File: src/rtl/multi_cycle_ctrl.sv
// Multi-cycle controller for a MIPS-subset datapath: FETCH/DECODE/EXE/MEM/WB.
// Strobes and selects decode from state and IR; retire, mem_err are registered.
module multi_cycle_ctrl #(
   parameter int ALUOP_W     = 3,
   parameter int MEM_TIMEOUT = 15
) (
   input  logic               clk,
   input  logic               reset,
   input  logic [31:0]        instr,
   input  logic               zero,
   input  logic               gtz,
   input  logic               mem_ready,
   output logic               PC_Write,
   output logic               IR_Write,
   output logic               GPR_Write,
   output logic               DM_Write,
   output logic               DM_Read,
   output logic [1:0]         RegDst,
   output logic [1:0]         MemToReg,
   output logic [1:0]         ExtOp,
   output logic [1:0]         NPCOp,
   output logic               AluSrc,
   output logic [ALUOP_W-1:0] ALUOp,
   output logic [2:0]         state,
   output logic               retire,
   output logic               illegal,
   output logic               mem_err
);

   localparam int            CW       = $clog2(MEM_TIMEOUT + 1);
   localparam logic [CW-1:0] TMO_LAST = CW'(MEM_TIMEOUT - 1);

   typedef enum logic [2:0] {
      FETCH  = 3'd0,
      DECODE = 3'd1,
      EXE    = 3'd2,
      MEM    = 3'd3,
      WB     = 3'd4
   } state_t;

   state_t        r_state;
   logic [CW-1:0] r_cnt;
   logic          r_retire;
   logic          r_mem_err;

   logic [5:0] w_op;
   logic [5:0] w_fn;
   logic       w_unused;
   logic       w_r;
   logic       w_addu;
   logic       w_subu;
   logic       w_sll;
   logic       w_jr;
   logic       w_ori;
   logic       w_lw;
   logic       w_sw;
   logic       w_beq;
   logic       w_bgtz;
   logic       w_jal;
   logic       w_lui;
   logic       w_legal;
   logic       w_rtype;
   logic       w_imm;
   logic       w_tmo;
   logic [1:0] w_alu;

   assign w_op     = instr[31:26];
   assign w_fn     = instr[5:0];
   assign w_unused = ^instr[25:6];

   assign w_r    = (w_op == 6'h00);
   assign w_addu = w_r && (w_fn == 6'h21);
   assign w_subu = w_r && (w_fn == 6'h23);
   assign w_sll  = w_r && (w_fn == 6'h00);
   assign w_jr   = w_r && (w_fn == 6'h08);
   assign w_ori  = (w_op == 6'h0D);
   assign w_lw   = (w_op == 6'h23);
   assign w_sw   = (w_op == 6'h2B);
   assign w_beq  = (w_op == 6'h04);
   assign w_bgtz = (w_op == 6'h07);
   assign w_jal  = (w_op == 6'h03);
   assign w_lui  = (w_op == 6'h0F);

   assign w_rtype = w_addu | w_subu | w_sll;
   assign w_imm   = w_ori | w_lui | w_lw | w_sw;
   assign w_legal = w_rtype | w_jr | w_imm | w_beq
                  | w_bgtz | w_jal;

   assign w_alu = (w_subu | w_beq) ? 2'd1 :
                  w_ori            ? 2'd2 :
                  w_sll            ? 2'd3 : 2'd0;

   // r_cnt holds MEM cycles already spent, so TMO_LAST marks the final one
   assign w_tmo = (r_cnt >= TMO_LAST);

   always_ff @(posedge clk or posedge reset) begin
      if (reset) begin
         r_state   <= FETCH;
         r_cnt     <= '0;
         r_retire  <= 1'b0;
         r_mem_err <= 1'b0;
      end else begin
         r_retire <= 1'b0;
         case (r_state)
            FETCH: r_state <= DECODE;
            DECODE: begin
               if (w_jal || w_jr) begin
                  r_state  <= FETCH;
                  r_retire <= 1'b1;
               end else if (!w_legal) begin
                  r_state <= FETCH;
               end else begin
                  r_state <= EXE;
               end
            end
            EXE: begin
               r_cnt <= '0;
               if (w_beq || w_bgtz) begin
                  r_state  <= FETCH;
                  r_retire <= 1'b1;
               end else if (w_lw || w_sw) begin
                  r_state <= MEM;
               end else begin
                  r_state <= WB;
               end
            end
            MEM: begin
               if (mem_ready) begin
                  if (w_sw) begin
                     r_state  <= FETCH;
                     r_retire <= 1'b1;
                  end else begin
                     r_state <= WB;
                  end
               end else if (w_tmo) begin
                  r_state   <= FETCH;
                  r_mem_err <= 1'b1;
               end else begin
                  r_cnt <= r_cnt + CW'(1);
               end
            end
            WB: begin
               r_state  <= FETCH;
               r_retire <= 1'b1;
            end
            default: r_state <= FETCH;
         endcase
      end
   end

   // reset gates everything so a mid-access abort drops strobes at once
   always_comb begin
      PC_Write  = 1'b0;
      IR_Write  = 1'b0;
      GPR_Write = 1'b0;
      DM_Write  = 1'b0;
      DM_Read   = 1'b0;
      RegDst    = 2'd0;
      MemToReg  = 2'd0;
      ExtOp     = 2'd0;
      NPCOp     = 2'd0;
      AluSrc    = 1'b0;
      ALUOp     = '0;
      illegal   = 1'b0;
      if (!reset) begin
         case (r_state)
            FETCH: begin
               IR_Write = 1'b1;
               PC_Write = 1'b1;
            end
            DECODE: begin
               if (w_jal) begin
                  GPR_Write = 1'b1;
                  RegDst    = 2'd2;
                  MemToReg  = 2'd2;
                  PC_Write  = 1'b1;
                  NPCOp     = 2'd2;
               end else if (w_jr) begin
                  PC_Write = 1'b1;
                  NPCOp    = 2'd3;
               end else if (!w_legal) begin
                  illegal = 1'b1;
               end
            end
            EXE, MEM, WB: begin
               RegDst   = {1'b0, w_rtype};
               AluSrc   = w_imm;
               MemToReg = {1'b0, w_lw};
               ExtOp    = w_lui ? 2'd2 : {1'b0, w_lw | w_sw};
               ALUOp    = ALUOP_W'(w_alu);
               if (r_state == EXE && (w_beq || w_bgtz)) begin
                  PC_Write = w_beq ? zero : gtz;
                  NPCOp    = 2'd1;
               end
               DM_Read   = (r_state == MEM) && w_lw;
               DM_Write  = (r_state == MEM) && w_sw;
               GPR_Write = (r_state == WB);
            end
            default: ;
         endcase
      end
   end

   assign state   = r_state;
   assign retire  = r_retire;
   assign mem_err = r_mem_err;

endmodule

File: config.mk
export PLATFORM = asap7
export DESIGN_NAME = multi_cycle_ctrl
export DESIGN_NICKNAME = d
export VERILOG_FILES = /design/src/rtl/multi_cycle_ctrl.sv
export SDC_FILE = /design/constraint.sdc
export NUM_CORES = 1
export LEC_CHECK = 0
export CAP_MARGIN = 20
export CORE_MARGIN = 2
export CORE_UTILIZATION = 60
export CORNER = TC
export CTS_BUF_LIST = BUFx2_ASAP7_75t_R BUFx4_ASAP7_75t_R BUFx8_ASAP7_75t_R
export DETAILED_ROUTE_END_ITERATION = 8
export DONT_BUFFER_PORTS = 1
export GPL_TIMING_DRIVEN = 0
export PLACE_DENSITY_LB_ADDON = 0.05
export SYNTH_ARGS = -nofsm -noshare
export SYNTH_HDL_FRONTEND = slang
export SYNTH_SLANG_ARGS = --single-unit
File: constraint.sdc
# times in ps, capacitances in fF
create_clock -name clk -period 840 [get_ports clk]
set_clock_uncertainty 20 [all_clocks]
set_input_delay 126 -clock clk [delete_from_list [all_inputs] [get_ports clk]]
set_output_delay 126 -clock clk [all_outputs]
set_load 1 [all_outputs]
==> implementation parameters <==
Parameter                              Value

Outcome
  Status    complete, no violations

Synth
  Largest cells by area after synthesis    DFFASRHQNx1_ASAP7_75t_R 25%, AND3x1_ASAP7_75t_R 9.6%, AND2x2_ASAP7_75t_R 8.3%, AO21x1_ASAP7_75t_R 5.8%, INVx1_ASAP7_75t_R 5.4%
  Cell accounting for the most synthesized area    DFFASRHQNx1_ASAP7_75t_R
  Flop and latch count out of synthesis    9
  Post-synthesis instance area    13.66 um2
  Part of the Yosys area used for sequential elements    24.97%
  Proportion of register bits with asynchronous set or reset after synthesis    100.0%
  Post-synthesis cell type count    30
  Commonest register cell after synthesis    DFFASRHQNx1_ASAP7_75t_R
  Count of mapped cells out of synthesis    124
  Synth top area share    24.97%
  Ys Warns    1
  Average size of a mapped cell    0.1102 um2

Detailed routing
  Number of search-and-repair iterations in the first detailed-routing pass    4
  Post-route DRC violation count    0
  Drt wl/cell    1.924 um
  Final antenna-violating net count    0
  Initial detailed-routing violation count    37
  Post-route M2 wirelength    96 um
  M4 WL post-DR    57 um
  Routed length on M3    146 um
  Vias per Instance    7.159
  Total routed wirelength    327 um
  Vias    1217

CTS
  CTS tree    done
  Register clock-pin slew on the reported worst setup and hold paths    16 ps
  TritonCTS buffer count    3
  Clock root buffer    BUFx2_ASAP7_75t_R
  Resized cells post-CTS    0
  Later-pin clock latency in the skew report    38 ps
  Clock Path Buffers    2
  Hold bufs inserted after CTS    0
  Clock sink total    9
  Setup bufs post-CTS    0
  H-tree depth    1

Global routing
  Gr usage total    5.279%
  Maximum number of pins on one net before global-route repair    17
  Number of global-route vias before repair    1093
  Wire length of the first global-routing pass    532 um
  Global route total overflow    0

Critical path
  Worst-path cell chain    BUFx3 -> OR4x1 -> OR3x1 -> AND2x2 -> OA211x2 -> OR3x1
  Critical Setup Path Class    input port to output pin
  CP delay by family, top    simple AND/OR/NAND/NOR gates
  CP Data Arrival Time    329 ps
  Crit path largest cell delay    49 ps
  Critical Path End Type    output pin
  Startpoint Class    input port
  Critical path buffer and inverter count    1
  Crit-path slowest cell    OR4x1_ASAP7_75t_R
  Max Fanout on Critical Path    7
  Required @ worst endpoint    694 ps
  CP dominant cell by count    OR3x1_ASAP7_75t_R

Finish
  Fillcell total    125
  Finished layout cell area    15.29 um2
  Number of diodes    0
  Non-filler cells in the finished layout    170
  Final net count    174
  Growth of design area from synthesis to finish    11.96%
  Top library cells by usage in the layout, fill and taps aside    17 x INVx1_ASAP7_75t_R, 15 x AND3x1_ASAP7_75t_R, 13 x AND2x2_ASAP7_75t_R
  Fraction of layout instances using a drive strength above 1    25.00%
  Leading cell type in the layout, fill and taps excluded    INVx1_ASAP7_75t_R

Power
  Net Switching    18.18 uW
  VDD IR-drop max    1180 uV
  Total power per unit cell area    2994 mW/mm2
  Comb power frac    43.2%
  Static leakage    0.01165 uW
  Net Sw Frac    39.71%
  Reg power frac    37.3%
  Clock share of power    19.5%
  Internal power consumption    27.60 uW

Floorplan
  Rows    17
  Number of top-level pins    60
  Die area    76.93 um2
  Vert. Die Dim    8.771 um
  Die outline width    8.771 um
  Starting Density    63.35%
  Area of the placeable core    21.56 um2

STA
  Max-slew violation total from the final report    0
  Unrepaired setup endpoints after global routing    false
  Final clock period utilization by the worst path    56.53%
  Actual slew at the worst max-slew pin    119.0 ps
  Hold Fails Final Rpt    0
  Max-slew headroom    62.83%
  Final Worst Setup Slack    365.1 ps
  Crit path time final    474.9 ps
  TNS Setup    0 ps
  Highest clock rate    2106 MHz
  Number of endpoints failing setup at the final stage    0

Placed design
  Setup WS pre-CTS    364.6 ps
  Standard cell area after detailed placement    15.00 um2
  HPWL reported at the end of detailed placement    277 um
  Global placement routability congestion    0.5204
  Number of instances in the placed design    166
  Count of input and output buffers    0

Worst hold path
  Min-Delay Path Class    flip-flop to flip-flop

Job
  Number of max-capacitance violations reported    0
-- registers in the layout, indices dropped and copies added (netlist names) --
name     count
r_cnt        4
state        3
retire       1
mem_err      1
-- synthesized netlist by cell type (all sizes together) (2+ instances only) --
cell type and n:
DFFASRHQN 9, OR2 2, AND4 6, NOR2 3, AO21 9, AND2 13
OA211 2, OR4 5, OR5 3, BUF 7, OAI21 2, OR3 7
INV 17, AND5 2, AOI21 2, AND3 15, NAND2 7, OA21 3
-- per-layer routing --
metal | global-route usage (%) | part of all wire (%)
M7 | 0 | 0
M4 | 3.698 | 17
M2 | 9.844 | 29
M6 | 0 | 0
M3 | 9.825 | 45
M5 | 2.675 | 8.0
-- through the flow --
stage	hold slack, ps	total power (uW)	utilization, %
after floorplan	43.23	34.74	-
after global placement	45.58	36.80	69.57
after detailed placement	47.12	37.08	69.57
after CTS	46.46	45.88	70.93
after global routing	48.23	47.71	70.93
final	47.55	45.79	70.93
-- cell type report --
class / count / area [um2] / share of cell area (%)
multi-input cells: 89 / 8.821 / 57.67
flip-flops and latches: 9 / 3.412 / 22.31
well taps: 34 / 0.9914 / 6.482
inverters: 17 / 0.7436 / 4.862
plain buffers: 7 / 0.5978 / 3.908
tie cells: 10 / 0.4374 / 2.860
clock buffers: 4 / 0.2916 / 1.907
-- cell families (layout without fill, tap and decap cells) --
group           Yosys count  after routing  synth area share, %
flops                     9              9                24.97
other cells               2             10               0.6403
compound gates           23             23                18.46
xor+xnor                  2              2                2.348
simple gates             64             64                43.76
buf+inv                  24             28                9.819
-- worst paths after layout --
kind	depth (start not counted)	slack, ps	end	startpoint
worst max register to register	6	560	r_cnt[3]	state[2]
worst min register to register	1	48	r_cnt[3]	r_cnt[3]
min in group asynchronous	1	74	state[1]	reset
worst max-delay path	6	365	PC_Write	instr[26]
worst min-delay path	1	48	r_cnt[3]	r_cnt[3]
max in group asynchronous	1	700	state[2]	reset
-- power by group through the flow --
stage / logic [uW] / clock network, uW / registers [uW]
2_1_floorplan: 17.9 / 0 / 16.8
3_3_place_gp: 19.6 / 0 / 17.2
3_5_place_dp: 19.8 / 0 / 17.3
4_1_cts: 19.8 / 9.00 / 17.1
5_1_grt: 20.8 / 9.60 / 17.3
6_report: 19.8 / 8.92 / 17.1
No activity file was read; power rests on OpenSTA's default activity.
